$ cat config.mk
export PLATFORM = asap7
export DESIGN_NAME = mem_access_ctrl_flat
export DESIGN_NICKNAME = d
export VERILOG_FILES = /design/src/rtl/mem_access_ctrl_if.sv /design/src/rtl/mem_access_ctrl.sv /design/src/flat_wrapper.sv
export SDC_FILE = /design/constraint.sdc
export NUM_CORES = 1
export LEC_CHECK = 0
export ABC_AREA = 1
export BUFFER_PORTS_ARGS = -buffer_cell BUFx2_ASAP7_75t_R
export CAP_MARGIN = 20
export CORE_UTILIZATION = 25
export CORNER = BC
export DETAILED_ROUTE_END_ITERATION = 8
export GPL_TIMING_DRIVEN = 0
export HOLD_SLACK_MARGIN = 3.0
export PLACE_DENSITY_LB_ADDON = 0.3
export SLEW_MARGIN = 20
export SYNTH_ARGS = -nofsm -noshare
export SYNTH_HDL_FRONTEND = slang
export SYNTH_SLANG_ARGS = --single-unit
$ cat constraint.sdc
# times in ps, capacitances in fF
create_clock -name clk -period 445 [get_ports clk]
set_input_delay 22.25 -clock clk [delete_from_list [all_inputs] [get_ports clk]]
set_output_delay 22.25 -clock clk [all_outputs]
set_load 2 [all_outputs]
$ cat src/rtl/mem_access_ctrl_if.sv
// Request-side bus between the memory pipeline stage (master) and mem_access_ctrl (slave).
interface mem_access_ctrl_if #(
   parameter int ADDR_W = 16,
   parameter int DATA_W = 16
);
   logic                  req;
   logic [2:0]            op;
   logic [ADDR_W-1:0]     addr;
   logic [2*DATA_W-1:0]   wdata;
   logic                  busy;
   logic                  done;
   logic [2*DATA_W-1:0]   rdata;
   logic [ADDR_W-1:0]     sp;
   logic                  stack_err;

   modport master (output req, op, addr, wdata,
                   input  busy, done, rdata, sp, stack_err);
   modport slave  (input  req, op, addr, wdata,
                   output busy, done, rdata, sp, stack_err);
endinterface

$ cat src/rtl/mem_access_ctrl.sv
// Data-memory initiator: load/store/push/pop plus two-word PC push/pop, owns the stack pointer.
// Optional stack bounds checking is enabled by defining STACK_BOUNDS_CHECK_EN.
module mem_access_ctrl #(
   parameter int ADDR_W      = 16,
   parameter int DATA_W      = 16,
   parameter int SP_INIT     = 2043,
   parameter int STACK_FLOOR = 1024
) (
   input  logic              clk,
   input  logic              rst,
   mem_access_ctrl_if.slave  bus,
   output logic              mem_read_enable,
   output logic              mem_write_enable,
   output logic [ADDR_W-1:0] mem_read_addr,
   output logic [ADDR_W-1:0] mem_write_addr,
   output logic [DATA_W-1:0] mem_write_data,
   input  logic [DATA_W-1:0] mem_read_data
);

   typedef enum logic [1:0] {IDLE, ACC1, ACC2} state_t;

   localparam logic [2:0] OP_LOAD  = 3'd1;
   localparam logic [2:0] OP_STORE = 3'd2;
   localparam logic [2:0] OP_PUSH  = 3'd3;
   localparam logic [2:0] OP_POP   = 3'd4;
   localparam logic [2:0] OP_PUSH2 = 3'd5;
   localparam logic [2:0] OP_POP2  = 3'd6;

   state_t                state_q, state_d;
   logic [2:0]            op_q, op_d;
   logic [ADDR_W-1:0]     addr_q, addr_d;
   logic [2*DATA_W-1:0]   wdata_q, wdata_d;
   logic                  err_q, err_d;
   logic [ADDR_W-1:0]     sp_q, sp_d;
   logic [DATA_W-1:0]     lo_q, lo_d;
   logic [2*DATA_W-1:0]   rdata_q, rdata_d;
   logic                  done_q, done_d;
   logic                  stack_err_q, stack_err_d;

   logic              accept, two_word, last, chk_err;
   logic [ADDR_W-1:0] sp_p1, sp_p2, sp_m1, sp_m2;

   assign sp_p1    = sp_q + ADDR_W'(1);
   assign sp_p2    = sp_q + ADDR_W'(2);
   assign sp_m1    = sp_q - ADDR_W'(1);
   assign sp_m2    = sp_q - ADDR_W'(2);
   assign accept   = (state_q == IDLE) && bus.req;
   assign two_word = (op_q == OP_PUSH2) || (op_q == OP_POP2);
   assign last     = ((state_q == ACC1) && !two_word) || (state_q == ACC2);

   always_ff @(posedge clk or posedge rst) begin
      if (rst) begin
         state_q     <= IDLE;
         op_q        <= '0;
         addr_q      <= '0;
         wdata_q     <= '0;
         err_q       <= 1'b0;
         sp_q        <= ADDR_W'(SP_INIT);
         lo_q        <= '0;
         rdata_q     <= '0;
         done_q      <= 1'b0;
         stack_err_q <= 1'b0;
      end else begin
         state_q     <= state_d;
         op_q        <= op_d;
         addr_q      <= addr_d;
         wdata_q     <= wdata_d;
         err_q       <= err_d;
         sp_q        <= sp_d;
         lo_q        <= lo_d;
         rdata_q     <= rdata_d;
         done_q      <= done_d;
         stack_err_q <= stack_err_d;
      end
   end

   always_comb begin
      state_d = state_q;
      case (state_q)
         IDLE:    if (bus.req) state_d = ACC1;
         ACC1:    state_d = two_word ? ACC2 : IDLE;
         ACC2:    state_d = IDLE;
         default: state_d = IDLE;
      endcase
   end

   // Bounds are judged once at accept against the pre-operation stack pointer.
   always_comb begin
      chk_err = 1'b0;
`ifdef STACK_BOUNDS_CHECK_EN
      case (bus.op)
         OP_PUSH:  chk_err = sp_q  < ADDR_W'(STACK_FLOOR);
         OP_PUSH2: chk_err = sp_m1 < ADDR_W'(STACK_FLOOR);
         OP_POP:   chk_err = sp_p1 > ADDR_W'(SP_INIT);
         OP_POP2:  chk_err = sp_p2 > ADDR_W'(SP_INIT);
         default:  chk_err = 1'b0;
      endcase
`endif
   end

   always_comb begin
      op_d        = op_q;
      addr_d      = addr_q;
      wdata_d     = wdata_q;
      err_d       = err_q;
      sp_d        = sp_q;
      lo_d        = lo_q;
      rdata_d     = rdata_q;
      done_d      = last;
      stack_err_d = last && err_q;
      if (accept) begin
         op_d    = bus.op;
         addr_d  = bus.addr;
         wdata_d = bus.wdata;
         err_d   = chk_err;
      end
      if ((state_q == ACC1) && (op_q == OP_POP2)) lo_d = mem_read_data;
      if (last) begin
         rdata_d = '0;
         if (!err_q) begin
            case (op_q)
               OP_LOAD:  rdata_d = {{DATA_W{1'b0}}, mem_read_data};
               OP_POP:   begin rdata_d = {{DATA_W{1'b0}}, mem_read_data}; sp_d = sp_p1; end
               OP_POP2:  begin rdata_d = {mem_read_data, lo_q}; sp_d = sp_p2; end
               OP_PUSH:  sp_d = sp_m1;
               OP_PUSH2: sp_d = sp_m2;
               default:  ;
            endcase
         end
      end
   end

   always_comb begin
      bus.busy         = (state_q != IDLE);
      bus.done         = done_q;
      bus.rdata        = rdata_q;
      bus.sp           = sp_q;
      bus.stack_err    = stack_err_q;
      mem_read_enable  = 1'b0;
      mem_write_enable = 1'b0;
      mem_read_addr    = '0;
      mem_write_addr   = '0;
      mem_write_data   = '0;
      if (!err_q && (state_q == ACC1)) begin
         case (op_q)
            OP_LOAD:  begin mem_read_enable = 1'b1; mem_read_addr = addr_q; end
            OP_STORE: begin mem_write_enable = 1'b1; mem_write_addr = addr_q;
                            mem_write_data = wdata_q[DATA_W-1:0]; end
            OP_PUSH:  begin mem_write_enable = 1'b1; mem_write_addr = sp_q;
                            mem_write_data = wdata_q[DATA_W-1:0]; end
            OP_PUSH2: begin mem_write_enable = 1'b1; mem_write_addr = sp_q;
                            mem_write_data = wdata_q[2*DATA_W-1:DATA_W]; end
            OP_POP,
            OP_POP2:  begin mem_read_enable = 1'b1; mem_read_addr = sp_p1; end
            default:  ;
         endcase
      end else if (!err_q && (state_q == ACC2)) begin
         if (op_q == OP_PUSH2) begin
            mem_write_enable = 1'b1;
            mem_write_addr   = sp_m1;
            mem_write_data   = wdata_q[DATA_W-1:0];
         end else if (op_q == OP_POP2) begin
            mem_read_enable = 1'b1;
            mem_read_addr   = sp_p2;
         end
      end
   end

endmodule

$ cat src/flat_wrapper.sv
// flat-port wrapper written by rule: the top's interface ports become plain ports
module mem_access_ctrl_flat 
#(
   parameter int ADDR_W      = 16,
   parameter int DATA_W      = 16,
   parameter int SP_INIT     = 2043,
   parameter int STACK_FLOOR = 1024
)
  (clk, rst, mem_read_enable, mem_write_enable, mem_read_addr, mem_write_addr, mem_write_data, mem_read_data, bus_req, bus_op, bus_addr, bus_wdata, bus_busy, bus_done, bus_rdata, bus_sp, bus_stack_err);
  mem_access_ctrl_if #(.ADDR_W(ADDR_W), .DATA_W(DATA_W)) bus_i ();
  input  logic clk;
  input  logic rst;
  output logic mem_read_enable;
  output logic mem_write_enable;
  output logic [ADDR_W-1:0] mem_read_addr;
  output logic [ADDR_W-1:0] mem_write_addr;
  output logic [DATA_W-1:0] mem_write_data;
  input  logic [DATA_W-1:0] mem_read_data;
  input wire logic [$bits(bus_i.req)-1:0] bus_req;
  input wire logic [$bits(bus_i.op)-1:0] bus_op;
  input wire logic [$bits(bus_i.addr)-1:0] bus_addr;
  input wire logic [$bits(bus_i.wdata)-1:0] bus_wdata;
  output wire logic [$bits(bus_i.busy)-1:0] bus_busy;
  output wire logic [$bits(bus_i.done)-1:0] bus_done;
  output wire logic [$bits(bus_i.rdata)-1:0] bus_rdata;
  output wire logic [$bits(bus_i.sp)-1:0] bus_sp;
  output wire logic [$bits(bus_i.stack_err)-1:0] bus_stack_err;
  assign bus_i.req = bus_req;
  assign bus_i.op = bus_op;
  assign bus_i.addr = bus_addr;
  assign bus_i.wdata = bus_wdata;
  assign bus_busy = bus_i.busy;
  assign bus_done = bus_i.done;
  assign bus_rdata = bus_i.rdata;
  assign bus_sp = bus_i.sp;
  assign bus_stack_err = bus_i.stack_err;
  mem_access_ctrl #(.ADDR_W(ADDR_W), .DATA_W(DATA_W), .SP_INIT(SP_INIT), .STACK_FLOOR(STACK_FLOOR)) u_core (.clk(clk), .rst(rst), .bus(bus_i), .mem_read_enable(mem_read_enable), .mem_write_enable(mem_write_enable), .mem_read_addr(mem_read_addr), .mem_write_addr(mem_write_addr), .mem_write_data(mem_write_data), .mem_read_data(mem_read_data));
endmodule
; Yosys cells after proc, flatten, opt, wreduce, memory -nomap -nowiden
; Cells that the tools add are included.
[totals]
regBits = 118
in_bits = 70
out_inout_bits = 101
elab_cells = 64
[op_classes]
addsub = 4
eq_ne = 9
mux = 27
reduce_logical = 16
[ops]
columns = op, n
row1 = 16-bit 2-to-1 mux, 10
row2 = 16-bit one-hot mux with 2 select lines, 3
row3 = 16-bit one-hot mux with 4 select lines, 1
row4 = 32-bit one-hot mux with 2 select lines, 1
row5 = "16-bit by 1-bit adder with 16-bit output, second input constant", 1
row6 = "16-bit by 2-bit adder with 16-bit output, second input constant", 1
row7 = "16-bit by 1-bit subtractor with 16-bit output, second input constant", 1
row8 = "16-bit by 2-bit subtractor with 16-bit output, second input constant", 1
row9 = "3-bit == test, second input constant", 3
row10 = 1-bit 2-to-1 mux, 9
row11 = 2-bit OR reduction, 4
row12 = "3-bit by 2-bit == test with 1-bit output, second input constant", 2
row13 = 3-bit OR reduction, 2
row14 = 2-bit 2-to-1 mux, 2
row15 = 2-bit one-hot mux with 2 select lines, 1
row16 = 4-bit nonzero test, 1
row17 = "3-bit by 1-bit == test with 1-bit output, second input constant", 1
row18 = 1-bit logical AND, 3
row19 = "2-bit by 1-bit == test with 1-bit output, second input constant", 1
row20 = "2-bit == test, second input constant", 1
row21 = 2-bit logical NOT, 1
row22 = 1-bit logical OR, 2
row23 = "2-bit inequality test, second input constant", 1
row24 = 2-bit AND reduction, 1
row25 = other kinds (2), 2

; Longest topological paths before layout
; Gate-level depths: netlist of run 1.
[logic_depth]
ltp_word = 6
ltp_mapped = 10
ltp_nobuf = 9

; Least setup slack after synthesis of run 1
; No wires, ideal clock.
[synth_timing]
path_type = register to register
startpoint = register u_core.op_q[0]
endpoint = register u_core.sp_q[0], in the netlist u_core.bus.sp[0]
setup_ps = 14.7
t_arrival_ps = 211.8
t_required_ps = 430.3
slack_ps = 218.5
stages_incl_launch_ff = 8
path_buffers = 0
period_less_slack_ps = 226.5
cell_sequence = DFFASRHQNx1 > INVx3 > NAND3x2 > NAND2x2 > NOR2x1 > AOI21x1 > AND3x1 > XOR2x2
[synth_via]
elab_chain_len = 6
word_cells_on_any_way = 11
classes_between = eq/ne (4) / mux (1) / reduce/logical (6)
[synth_lines]
columns = element, line
row1 = start: declaration, mem_access_ctrl.sv:30  ; logic [2:0] op_q, op_d;
row2 = start signal: assignment, mem_access_ctrl.sv:65  ; op_q <= op_d;
row3 = 3-bit == test, "mem_access_ctrl.sv:48, mem_access_ctrl.sv:121"
row4 = 1-bit logical OR, mem_access_ctrl.sv:48  ; assign two_word = (op_q == OP_PUSH2) || (op_q == OP_POP2);
row5 = 1-bit logical NOT, mem_access_ctrl.sv:49  ; assign last = ((state_q == ACC1) && !two_word) || (state_q == ACC2);
row6 = 1-bit logical AND, mem_access_ctrl.sv:49
row7 = 1-bit logical OR, mem_access_ctrl.sv:49
row8 = 2-bit AND reduction (no source line), n/a
row9 = end signal: assignment, mem_access_ctrl.sv:58  ; sp_q <= ADDR_W'(SP_INIT);
row10 = end signal: assignment, mem_access_ctrl.sv:69  ; sp_q <= sp_d;
row11 = end: declaration, mem_access_ctrl.sv:34  ; logic [ADDR_W-1:0] sp_q, sp_d;
; Parallel ways exist; a longest one is shown, timed or not.
; A chain may end at the register's enable or synchronous reset.

; Worst setup path in the final report of run 1
[layout_timing]
startpoint = register u_core.state_q[0]
endpoint = output mem_write_addr[10]
[layout_via]
elab_chain_len = 3
word_cells_on_any_way = 4
classes_between = eq/ne (2) / mux (2)
[layout_lines]
columns = element, line
row1 = start: declaration, mem_access_ctrl.sv:29  ; state_t state_q, state_d;
row2 = start signal: assignment, mem_access_ctrl.sv:64  ; state_q <= state_d;
row3 = 2-bit == test, mem_access_ctrl.sv:157  ; end else if (!err_q && (state_q == ACC2)) begin
row4 = 16-bit 2-to-1 mux, mem_access_ctrl.sv:157
row5 = 16-bit 2-to-1 mux (*), mem_access_ctrl.sv:144  ; if (!err_q && (state_q == ACC1)) begin
row6 = end: declaration, flat_wrapper.sv:16  ; output logic [ADDR_W-1:0] mem_write_addr;
; Every way passes the cells marked *; elsewhere a longest branch is shown, timed or not.

==> summary.md, run 1 <==
| Metric | Value |
|---|---|
| Setup ws final | `77.60 ps` |
| CP arrival | `345 ps` |
| Critical path fanouts, max | `10` |
| Combinational group share of total power | `0.518` |
| CP startpoint kind | `register` |
| Initial DRC count | `146` |
| Class of the worst hold path | `in -> reg` |
| Peak supply drop | `5.037 mV` |
| Reg2reg setup slack | `171 ps` |
| Fmax achieved | `2722 MHz` |
| Mapped Cells | `942` |
| First-pass GRT wire length | `5806 um` |
| Pre-CTS WS | `150.9 ps` |
| Sw frac | `0.4200` |
| Latest clock arrival within the worst-skew pair | `64 ps` |
| Simple-Gate Fraction of Synth Area | `0.2380` |
| Mean Syn Cell Area | `0.1285 um^2` |
| Die height | `24.00 um` |
| Final nets | `1509` |
| Core Region | `479.5 um^2` |
| Synth Warn # | `1` |
| P_leak | `86.28 nW` |
| Die width | `24.00 um` |
| Critical-path cell list | `INVx1 > NOR2x1 > INVx1 > NOR2x1 > INVx2 > BUFx2 > OAI22x1 > BUFx2` |
| Fin area | `165.2 um^2` |
| N_diodes | `0` |
| Worst setup path start | `u_core.state_q[0]$_DFFE_PP0P_` |
| Slew Viols, Final | `0` |
| Initial Util | `0.2524` |
| # port buffers | `169` |
| Headroom to the max-slew limit | `0.6698` |
| Clk slew on worst S/H paths | `10 ps` |
| Number of global-route vias before repair | `10100` |
| Fraction of layout cells with a size suffix above 1 | `0.3740` |
| Worst Tran Pin Value | `105.7 ps` |
| Num rows | `81` |
| Largest net degree at the start of global routing | `50` |
| R2r startpoint | `u_core.op_q[0]$_DFFE_PP0P_` |
| Cells after DPL | `1393` |
| Drt pass-1 iters | `3` |
| Vias/cell | `6.578` |
| Global route total overflow | `0` |
| Clock power frac | `0.250` |
| Post_cts resized | `0` |
| Post-detailed-route wirelength per cell | `2.396 um` |
| Netlist Area Pre-Place | `121.0 um^2` |
| Placed Area | `144.2 um^2` |
| Crit Path Category | `reg -> out` |
| XOR/XNOR Fraction of Synth Area | `0.02651` |
| PwrDens | `15220 mW/mm^2` |
| Final hold viol count | `0` |
| CTS tree | `done` |
| Post-synthesis sequential area ratio | `0.3696` |
| FF+latch count, synth | `118` |
| Setup crit end | `mem_write_addr[10]` |
| Placer Congestion | `0.6059` |
| Status | `completed` |
| H-tree depth | `4` |
| WL final | `3867 um` |
| Required @ worst endpoint | `423 ps` |
| Post-DRT Antenna Nets | `0` |
| Setup TNS | `0 ps` |
| Crit path depth | `8` |
| Ports | `171` |
| Peak per-stage delay on the critical path | `53 ps` |
| Commonest cells after routing, fill and taps aside | `408 x BUFx2, 151 x NOR2x1, 126 x INVx1, 124 x AO21x1` |
| RSZ-0062 raised after global routing | `no` |
| Synthesized-area fraction occupied by adder cells | `0` |
| Area grow syn2layout | `36.52%` |
| Non-Filler Instances | `1614` |
| Worst Reg-to-Reg Cells | `8` |
| DR WL M3 | `1938 um` |
| CP endpoint kind | `output pin` |
| Pint | `1.458 mW` |
| Hpwl dp | `2874 um` |
| Worst r2r dst | `u_core.bus.sp[6]$_DFFE_PP1P_` |
| Overall power | `2.514 mW` |
| TritonCTS sink count | `118` |
| WL M2 | `1482 um` |
| Family with the most delay on the worst path | `buffers and inverters` |
| Final worst path period need | `367.4 ps` |
| DRC | `0` |
| Vias post-DR | `10620` |
| Commonest non-fill, non-tap cell in the layout | `BUFx2` |
| Final setup violation count | `0` |
| Total CTS buffers | `17` |
| CP max stage cell | `DFFASRHQNx1` |
| Psw | `1.056 mW` |
| Largest family of logic cells by synthesized area | `compound AO/OA/AOI/OAI gates` |
| Root buf cell | `BUFx8` |
| Max Buffers Root-to-Sink | `2` |
| WL M4 | `311 um` |
| Die ar. | `576.0 um^2` |
| Seq pwr share | `0.232` |
| Final worst-path cycle share | `0.8256` |
| Clk_skew | `9.214 ps` |
| WP buf/inv | `5` |
| Compound-Gate Fraction of Synth Area | `0.2725` |
| Max-cap viol count | `0` |
| Total global-route track usage | `0.08152` |
| Distinct cells, synth | `35` |
area by class of cell:
type                       instances  area, um^2
tie                              119       5.205
tap                              162       4.724
clock inverter                    12       1.312
sequential                       118       44.73
buffer                            65       5.220
inverter                         134       6.022
timing repair buffer             361       27.06
clock buffer                      20       5.949
multi-input combinational        623       64.98
fill                            2340       314.3
how the worst min path moves through the flow:
stage	startpoint	to	cells past startpoint	slack (ps)
final	bus_wdata[18]	u_core.wdata_q[18]$_DFFE_PP0P_	5	7
after global routing	bus_wdata[18]	u_core.wdata_q[18]$_DFFE_PP0P_	5	5
after global placement	bus_wdata[20]	u_core.wdata_q[20]$_DFFE_PP0P_	2	37
after CTS	mem_read_data[2]	u_core.bus.rdata[18]$_DFFE_PP0P_	5	5
after floorplan	bus_op[1]	u_core.op_q[1]$_DFFE_PP0P_	1	25
after detailed placement	rst	u_core.wdata_q[1]$_DFFE_PP0P_	2	34
kinds of logic (layout without fill, tap and decap cells):
family / count (synthesis) / after routing
AND/OR/NAND/NOR: 309 / 309
AO/OA/AOI/OAI: 294 / 294
buffers and inverters: 199 / 592
flip-flops: 118 / 118
XOR/XNOR: 20 / 20
other: 2 / 119
per-layer routing:
metal | share of wire | GRT usage | vias up
M1 | - | - | 3987
M2 | 0.38 | 0.1772 | 5935
M3 | 0.50 | 0.1700 | 568
M4 | 0.080 | 0.02528 | 127
M5 | 0.035 | 0.02425 | 0
M6 | 0 | 0 | 0
M7 | 0 | 0 | -
worst min-delay path: stages:
cell	delay, ps
BUFx2	10
BUFx2	12
BUFx2	12
AO21x1	13
BUFx2	12
per-stage QoR:
step,hold WS [ps],util
5_1_grt,4.778,0.3446
3_5_place_dp,34.09,0.3007
4_1_cts,5.013,0.3446
6_report,6.853,0.3446
3_3_place_gp,37.00,0.2986
2_1_floorplan,25.17,-
cells in the mapped netlist (all sizes together):
cell type / count / area [um^2]
NAND3: 9 / 1.706
AO22: 29 / 3.805
OR3: 1 / 0.08748
AO21: 124 / 10.85
AND3: 41 / 3.587
INV: 134 / 5.992
TIEHI: 1 / 0.04374
AND4: 6 / 0.6124
OAI22: 33 / 4.811
NOR2: 155 / 13.79
NOR3: 2 / 0.3208
AOI211: 1 / 0.1750
OAI21: 25 / 2.916
TIELO: 1 / 0.04374
XOR2: 20 / 3.208
OR2: 3 / 0.2624
NAND2: 73 / 6.678
AOI21: 30 / 3.499
AOI22: 17 / 2.479
AO32: 9 / 1.050
OA21: 9 / 0.9185
OA22: 17 / 2.479
BUF: 65 / 5.220
AND2: 17 / 1.545
DFFASRHQN: 118 / 44.73
OR4: 2 / 0.2041
registers in the layout, indices dropped and copies added, names as in the netlist:
register          flops
u_core.addr_q        16
u_core.bus.done       1
u_core.bus.rdata     32
u_core.bus.sp        16
u_core.lo_q          16
u_core.op_q           3
u_core.state_q        2
u_core.wdata_q       32
power groups by stage:
stage,logic (mW),clock network (mW),registers (mW)
finish,1.30,0.628,0.584
global route,1.36,0.652,0.590
CTS,1.30,0.636,0.584
detailed placement,1.23,0,0.590
global placement,1.22,0,0.595
floorplan,0.992,0,0.586
what timing repair did:
action,CTS,global route
setup buffers,0,0
endpoints found under the hold margin,145,0
hold buffers,189,0
No activity file was read; power rests on OpenSTA's default activity.
==> run 2: changes to the inputs <==
--- a/config.mk
+++ b/config.mk
@@ -5,7 +5,7 @@
 export SDC_FILE = /design/constraint.sdc
 export NUM_CORES = 1
 export LEC_CHECK = 0
-export ABC_AREA = 1
+export ABC_AREA = 0
 export BUFFER_PORTS_ARGS = -buffer_cell BUFx2_ASAP7_75t_R
 export CAP_MARGIN = 20
 export CORE_UTILIZATION = 25
==> constraint.sdc (replaced) <==
# times in ps, capacitances in fF
create_clock -name clk -period 390 [get_ports clk]
set_input_delay 19.5 -clock clk [delete_from_list [all_inputs] [get_ports clk]]
set_output_delay 19.5 -clock clk [all_outputs]
set_load 2 [all_outputs]
==> summary.md, run 2 <==
| Metric | Value |
|---|---|
| Num rows | `77 (was 81)` |
| Post-synth top area cell | `DFFASRHQNx1 (unchanged)` |
| Critical path fanouts, max | `10 (unchanged)` |
| Commonest non-fill, non-tap cell in the layout | `BUFx2 (unchanged)` |
| Crit Path Category | `reg -> out (unchanged)` |
| Die ar. | `533.3 um^2 (was 576.0 um^2)` |
| Area share of the largest cell type after synthesis | `0.4021 (was 0.3696)` |
| Most used routing layer | `M2 (unchanged)` |
| CP endpoint kind | `output pin (unchanged)` |
| Reg2reg setup slack | `130 ps (was 171 ps)` |
| Largest net degree at the start of global routing | `46 (was 50)` |
| P_leak | `84.65 nW (was 86.28 nW)` |
| Placer Congestion | `0.5971 (was 0.6059)` |
| Psw | `1.175 mW (was 1.056 mW)` |
| N_diodes | `0 (unchanged)` |
| Grt M2 use | `0.2010 (was 0.1772)` |
| WL final | `3831 um (was 3867 um)` |
| Initial DRC count | `286 (was 146)` |
| Synth cell count leaders | `118 x DFFASRHQNx1, 95 x OA21x2, 85 x INVx1, 71 x BUFx2, 61 x AO32x1 (was 151 x NOR2x1, 127 x INVx1, 124 x AO21x1, 118 x DFFASRHQNx1, 68 x NAND2x1)` |
| Most common cell in the netlist | `DFFASRHQNx1 (was NOR2x1)` |
| Main area contributors after synthesis | `DFFASRHQNx1 40%, OA21x2 8.7%, AO32x1 6.4% (was DFFASRHQNx1 37%, NOR2x1 11%, AO21x1 9.0%)` |
| Total CTS buffers | `17 (unchanged)` |
| Commonest cells after routing, fill and taps aside | `490 x BUFx2, 118 x DFFASRHQNx1, 118 x TIEHIx1, 95 x OA21x2, 84 x INVx1 (was 408 x BUFx2, 151 x NOR2x1, 126 x INVx1, 124 x AO21x1)` |
| M4 Usage GRT | `0.02945 (was 0.02528)` |
| Post-synth ARST share | `1.000 (unchanged)` |
| Global route total overflow | `0 (unchanged)` |
| Final hold viol count | `0 (unchanged)` |
| Post-detailed-route wirelength per cell | `2.501 um (was 2.396 um)` |
| # port buffers | `169 (unchanged)` |
| Class of the worst hold path | `in -> reg (unchanged)` |
| Final worst path period need | `359.7 ps` |
| Number of global-route vias before repair | `9865 (was 10100)` |
| Mean Syn Cell Area | `0.1375 um^2 (was 0.1285 um^2)` |
| Vias/cell | `7.014 (was 6.578)` |
| Max Buffers Root-to-Sink | `2 (unchanged)` |
| Final setup violation count | `0 (unchanged)` |
| Mapped Cells | `809 (was 942)` |
| Ports | `171 (unchanged)` |
| Fill count | `2217 (was 2340)` |
| Post-synthesis sequential area ratio | `0.4021 (was 0.3696)` |
| Distinct cells, synth | `38 (was 35)` |
| Headroom to the max-slew limit | `0.7487 (was 0.6698)` |
| Required @ worst endpoint | `371 ps (was 423 ps)` |
| Seq pwr share | `0.255 (was 0.232)` |
| H-tree depth | `4 (unchanged)` |
| Final nets | `1435 (was 1509)` |
| PwrDens | `18790 mW/mm^2 (was 15220 mW/mm^2)` |
| Top_reg_cell synth | `DFFASRHQNx1 (unchanged)` |
| Post_cts resized | `0 (unchanged)` |
| Latest clock arrival within the worst-skew pair | `63 ps (was 64 ps)` |
| RSZ-0062 raised after global routing | `no (unchanged)` |
| FF+latch count, synth | `118 (unchanged)` |
| Worst Tran Pin Value | `80.40 ps (was 105.7 ps)` |
| Pint | `1.778 mW (was 1.458 mW)` |
| Final worst-path cycle share | `0.9224` |
| Slew Viols, Final | `0 (unchanged)` |
| Placed Area | `133.8 um^2 (was 144.2 um^2)` |
| M3 usage | `0.1684 (was 0.1700)` |
| Hpwl dp | `2705 um (was 2874 um)` |
| Core Region | `437.8 um^2 (was 479.5 um^2)` |
| Combinational group share of total power | `0.569 (was 0.518)` |
| Synth Warn # | `1 (unchanged)` |
| Status | `completed (unchanged)` |
| Vias post-DR | `10750 (was 10620)` |
| Final Util | `0.3589 (was 0.3446)` |
| CP startpoint kind | `register (unchanged)` |
| Netlist Area Pre-Place | `111.2 um^2 (was 121.0 um^2)` |
| Fraction of layout cells with a size suffix above 1 | `0.5196 (was 0.3740)` |
| Root buf cell | `BUFx4 (was BUFx8)` |
| Clk slew on worst S/H paths | `11 ps (was 10 ps)` |
| TritonCTS sink count | `118 (unchanged)` |
| Area grow syn2layout | `41.26% (was 36.52%)` |
| Drt pass-1 iters | `4 (was 3)` |
| Total global-route track usage | `0.08600 (was 0.08152)` |
| Max-cap viol count | `0 (unchanged)` |
| Sw frac | `0.3979 (was 0.4200)` |
| Die width | `23.09 um (was 24.00 um)` |
| Peak supply drop | `3.715 mV (was 5.037 mV)` |
| First-pass GRT wire length | `5613 um (was 5806 um)` |
| Fmax achieved | `2780 MHz` |
| CP arrival | `340 ps (was 345 ps)` |
| Clk_skew | `3.803 ps (was 9.214 ps)` |
| Fin area | `157.1 um^2 (was 165.2 um^2)` |
| Initial Util | `0.2541 (was 0.2524)` |
| Post-DRT Antenna Nets | `0 (unchanged)` |
| Die height | `23.09 um (was 24.00 um)` |
| CTS tree | `done (unchanged)` |
| DRC | `0 (unchanged)` |
| Clock power frac | `0.176 (was 0.250)` |
run 2: logic make-up (layout without fill, tap and decap cells):
group	Yosys count	in the layout	share of synthesized area
xor gates and xnor gates	36	36	0.05216
AOI/OAI and AO/OA	300	300	0.3051
buffers and inverters	166	618	0.08912
other	2	119	0.0007864
DFF	118	118	0.4021
and+or+nand+nor	187	187	0.1507
run 2: worst paths after layout:
| kind | from | to | cells after the start |
|---|---|---|---|
| min in group asynchronous | rst | u_core.bus.sp[0]$_DFFE_PP1P_ | 6 |
| max in group asynchronous | rst | u_core.bus.sp[7]$_DFFE_PP1P_ | 7 |
| max | u_core.op_q[1]$_DFFE_PP0P_ | mem_write_data[6] | 8 |
| max reg2reg | u_core.op_q[1]$_DFFE_PP0P_ | u_core.bus.rdata[3]$_DFFE_PP0P_ | 9 |
| min reg2reg | u_core.bus.rdata[19]$_DFFE_PP0P_ | u_core.bus.rdata[19]$_DFFE_PP0P_ | 2 |
| min | bus_addr[9] | u_core.addr_q[9]$_DFFE_PP0P_ | 5 |
run 2: timing repair:
action / in CTS / in global routing
hold endpoints to repair: 129 / 1
setup buffers: 0 / 0
hold buffers: 248 / 1
run 2: power groups by stage:
stage / clock network (mW) / logic, mW / registers (mW)
after detailed placement: 0 / 1.54 / 0.761
final: 0.521 / 1.68 / 0.752
after CTS: 0.532 / 1.67 / 0.752
after floorplan: 0 / 1.22 / 0.757
after global placement: 0 / 1.54 / 0.767
after global routing: 0.548 / 1.75 / 0.760
run 2: worst max-delay path: stages, from the launching register on:
cell and delay [ps]:
DFFASRHQNx1 38, BUFx2 22, BUFx2 26, AND3x1 41, AND2x2 35, AOI21x1 28, BUFx2 39, OAI22x1 16
BUFx2 18
run 2: metrics by stage:
step | std cells | hold slack [ps] | setup slack, ps | TNS (ps) | power, mW
final | 1532 | 8.475 | 30.28 | 0 | 2.953
after floorplan | 926 | 24.38 | 52.62 | 0 | 1.978
after global routing | 1532 | 3.627 | 15.71 | 0 | 3.053
after global placement | 1249 | 35.87 | -64.58 | -617.7 | 2.302
after CTS | 1531 | 3.258 | 27.84 | 0 | 2.956
after detailed placement | 1251 | 36.00 | 100.1 | 0 | 2.303
run 2: layout make-up:
type,count,area (um^2),share of cell area
multi-input cells,523,56.51,0.3596
repair buffers,420,31.11,0.1980
inverters,88,3.922,0.02496
well taps,154,4.491,0.02858
clock buffers,20,3.849,0.02449
clock inverters,12,1.298,0.008258
plain buffers,78,6.022,0.03832
flip-flops and latches,118,44.73,0.2847
tie cells,119,5.205,0.03312
run 2: layer usage:
metal / vias up / wire length, um
M7: - / 0
M6: 0 / 0
M5: 0 / 112
M4: 121 / 363
M3: 708 / 1811
M2: 6034 / 1544
M1: 3882 / -
==> run 3: changes to the inputs <==
==> constraint.sdc (replaced) <==
# times in ps, capacitances in fF
create_clock -name clk -period 390 [get_ports clk]
set_input_delay 117 -clock clk [delete_from_list [all_inputs] [get_ports clk]]
set_output_delay 117 -clock clk [all_outputs]
set_load 2 [all_outputs]
==> summary.md, run 3 (synthesized netlist as in run 2, its figures left out) <==
| Metric | Value |
|---|---|
| Fin area | `144.5 um^2 (was 157.1 um^2)` |
| Placed Area | `133.8 um^2 (unchanged)` |
| Pre-CTS WS | `2.011 ps (was 100.1 ps)` |
| Non-Filler Instances | `1316 (was 1532)` |
| Area grow syn2layout | `29.87% (was 41.26%)` |
| Final nets | `1220 (was 1435)` |
| CTS tree | `done (unchanged)` |
| WL final | `3686 um (was 3831 um)` |
| Status | `finished, violations left (was completed)` |
| Peak supply drop | `4.890 mV (was 3.715 mV)` |
| Root buf cell | `BUFx4 (unchanged)` |
| Required @ worst endpoint | `273 ps (was 371 ps)` |
| Global route total overflow | `0 (unchanged)` |
| Fmax achieved | `2438 MHz (was 2780 MHz)` |
| Initial Util | `0.2541 (unchanged)` |
| Max-cap viol count | `0 (unchanged)` |
| Cells after DPL | `1251 (unchanged)` |
| Post-DRT Antenna Nets | `0 (unchanged)` |
| Commonest cells after routing, fill and taps aside | `208 x BUFx2, 118 x DFFASRHQNx1, 118 x TIEHIx1, 95 x OA21x2, 82 x INVx1 (was 490 x BUFx2, 118 x DFFASRHQNx1, 118 x TIEHIx1, 95 x OA21x2, 84 x INVx1)` |
| Critical path fanouts, max | `4 (was 10)` |
| PwrDens | `20480 mW/mm^2 (was 18790 mW/mm^2)` |
| CP max stage cell | `DFFASRHQNx1 (was AND3x1)` |
| Final hold viol count | `0 (unchanged)` |
| Overall power | `2.959 mW (was 2.953 mW)` |
| Family with the most delay on the worst path | `simple AND/OR/NAND/NOR gates (was buffers and inverters)` |
| Vias post-DR | `9794 (was 10750)` |
| Setup TNS | `-139.4 ps (was 0 ps)` |
| Largest net degree at the start of global routing | `45 (was 46)` |
| H-tree depth | `4 (unchanged)` |
| Die width | `23.09 um (unchanged)` |
| Post-detailed-route wirelength per cell | `2.801 um (was 2.501 um)` |
| TritonCTS sink count | `118 (unchanged)` |
| Hold Slack | `47.86 ps (was 8.475 ps)` |
| N_diodes | `0 (unchanged)` |
| Number of global-route vias before repair | `8594 (was 9865)` |
| Headroom to the max-slew limit | `0.7170 (was 0.7487)` |
| WP buf/inv | `2 (was 4)` |
| Commonest non-fill, non-tap cell in the layout | `BUFx2 (unchanged)` |
| DRC | `0 (unchanged)` |
| Setup ws final | `-20.09 ps (was 30.28 ps)` |
| CP startpoint kind | `register (unchanged)` |
| Die height | `23.09 um (unchanged)` |
| P_leak | `80.55 nW (was 84.65 nW)` |
| Slew Viols, Final | `0 (unchanged)` |
| Initial DRC count | `234 (was 286)` |
| Max Buffers Root-to-Sink | `2 (unchanged)` |
| Vias/cell | `7.442 (was 7.014)` |
| Critical-path cell list | `OR5x1 > BUFx3 > OR3x1 > OR2x2 > XNOR2x2 > AO32x1 > AO32x1 > BUFx3 (was BUFx2 > BUFx2 > AND3x1 > AND2x2 > AOI21x1 > BUFx2 > OAI22x1 > BUFx2)` |
| First-pass GRT wire length | `5302 um (was 5613 um)` |
| RSZ-0062 raised after global routing | `yes (was no)` |
| # port buffers | `169 (unchanged)` |
| Final worst-path cycle share | `1.052 (was 0.9224)` |
| Final Util | `0.3300 (was 0.3589)` |
| Latest clock arrival within the worst-skew pair | `65 ps (was 63 ps)` |
| Ports | `171 (unchanged)` |
| Fill count | `2164 (was 2217)` |
| Fraction of layout cells with a size suffix above 1 | `0.4432 (was 0.5196)` |
| CP arrival | `293 ps (was 340 ps)` |
| Worst Tran Pin Value | `90.55 ps (was 80.40 ps)` |
| Peak per-stage delay on the critical path | `50 ps (was 41 ps)` |
| Hpwl dp | `2702 um (was 2705 um)` |
| Failing checks | `negative setup slack` |
| CP endpoint kind | `output pin (unchanged)` |
| Class of the worst hold path | `reg -> reg (was in -> reg)` |
| Clk_skew | `5.004 ps (was 3.803 ps)` |
| Drt pass-1 iters | `4 (unchanged)` |
| Final worst path period need | `410.1 ps (was 359.7 ps)` |
| Die ar. | `533.3 um^2 (unchanged)` |
| Placer Congestion | `0.5875 (was 0.5971)` |
| Final setup violation count | `15 (was 0)` |
| Total global-route track usage | `0.08246 (was 0.08600)` |
| Core Region | `437.8 um^2 (unchanged)` |
| Num rows | `77 (unchanged)` |
| Clk slew on worst S/H paths | `13 ps (was 11 ps)` |
| Total CTS buffers | `17 (unchanged)` |
| Crit Path Category | `reg -> out (unchanged)` |
| CTS Hold Bufs | `0 (was 248)` |
run 3: changes by cell type in the layout (fill, tap and decap cells not counted), sizes merged:
cell / previous run / this run
INV: 99 / 96
CKINVDC: 1 / 0
BUF: 518 / 306
run 3: final timing paths:
| check | from | endpoint | slack (ps) | cells past startpoint |
|---|---|---|---|---|
| max in group asynchronous | rst | u_core.bus.sp[7]$_DFFE_PP1P_ | 233 | 3 |
| min in group asynchronous | rst | u_core.wdata_q[4]$_DFFE_PP0P_ | 66 | 2 |
| setup reg to reg | u_core.op_q[1]$_DFFE_PP0P_ | u_core.bus.rdata[2]$_DFFE_PP0P_ | 129 | 9 |
| hold reg to reg | u_core.bus.rdata[16]$_DFFE_PP0P_ | u_core.bus.rdata[16]$_DFFE_PP0P_ | 48 | 2 |
| setup / recovery | u_core.bus.sp[6]$_DFFE_PP1P_ | mem_read_addr[10] | -20 | 8 |
| hold / removal | u_core.bus.rdata[16]$_DFFE_PP0P_ | u_core.bus.rdata[16]$_DFFE_PP0P_ | 48 | 2 |
run 3: metal layers:
metal | routed length [um] | vias up | GRT usage
M1 | - | 3448 | -
M2 | 1508 | 5467 | 0.1947
M3 | 1696 | 747 | 0.1553
M4 | 369 | 132 | 0.03185
M5 | 111 | 0 | 0.02316
M6 | 0 | 0 | 0
M7 | 0 | - | 0
run 3: worst reg2reg max path, stage delays in order, from the launching register on:
cell and delay (ps):
DFFASRHQNx1 39, BUFx3 20, INVx2 19, OR3x1 25, BUFx2 23, AND2x2 27, AOI21x1 22, BUFx2 32
AO221x1 24, OA21x2 16
run 3: timing repair:
action,CTS,global route
pin swaps,20,24
cloned,0,1
setup buffers,24,13
endpoints found under the setup margin,49,45
resized for setup,51,25
run 3: report_power, final:
part	internal (mW)	total (mW)	switching, mW
logic	0.800	1.66	0.857
clock network	0.340	0.553	0.214
registers	0.663	0.748	0.0852
run 3: area by class of cell:
cell class,count,area [um^2],area share
plain buffers,74,6.371,0.04410
clock buffers,23,4.549,0.03149
clock inverters,8,0.7290,0.005046
inverters,88,3.951,0.02735
multi-input cells,523,57.71,0.3994
flip-flops and latches,118,44.73,0.3096
well taps,154,4.491,0.03108
tie cells,119,5.205,0.03603
repair buffers,209,16.74,0.1159
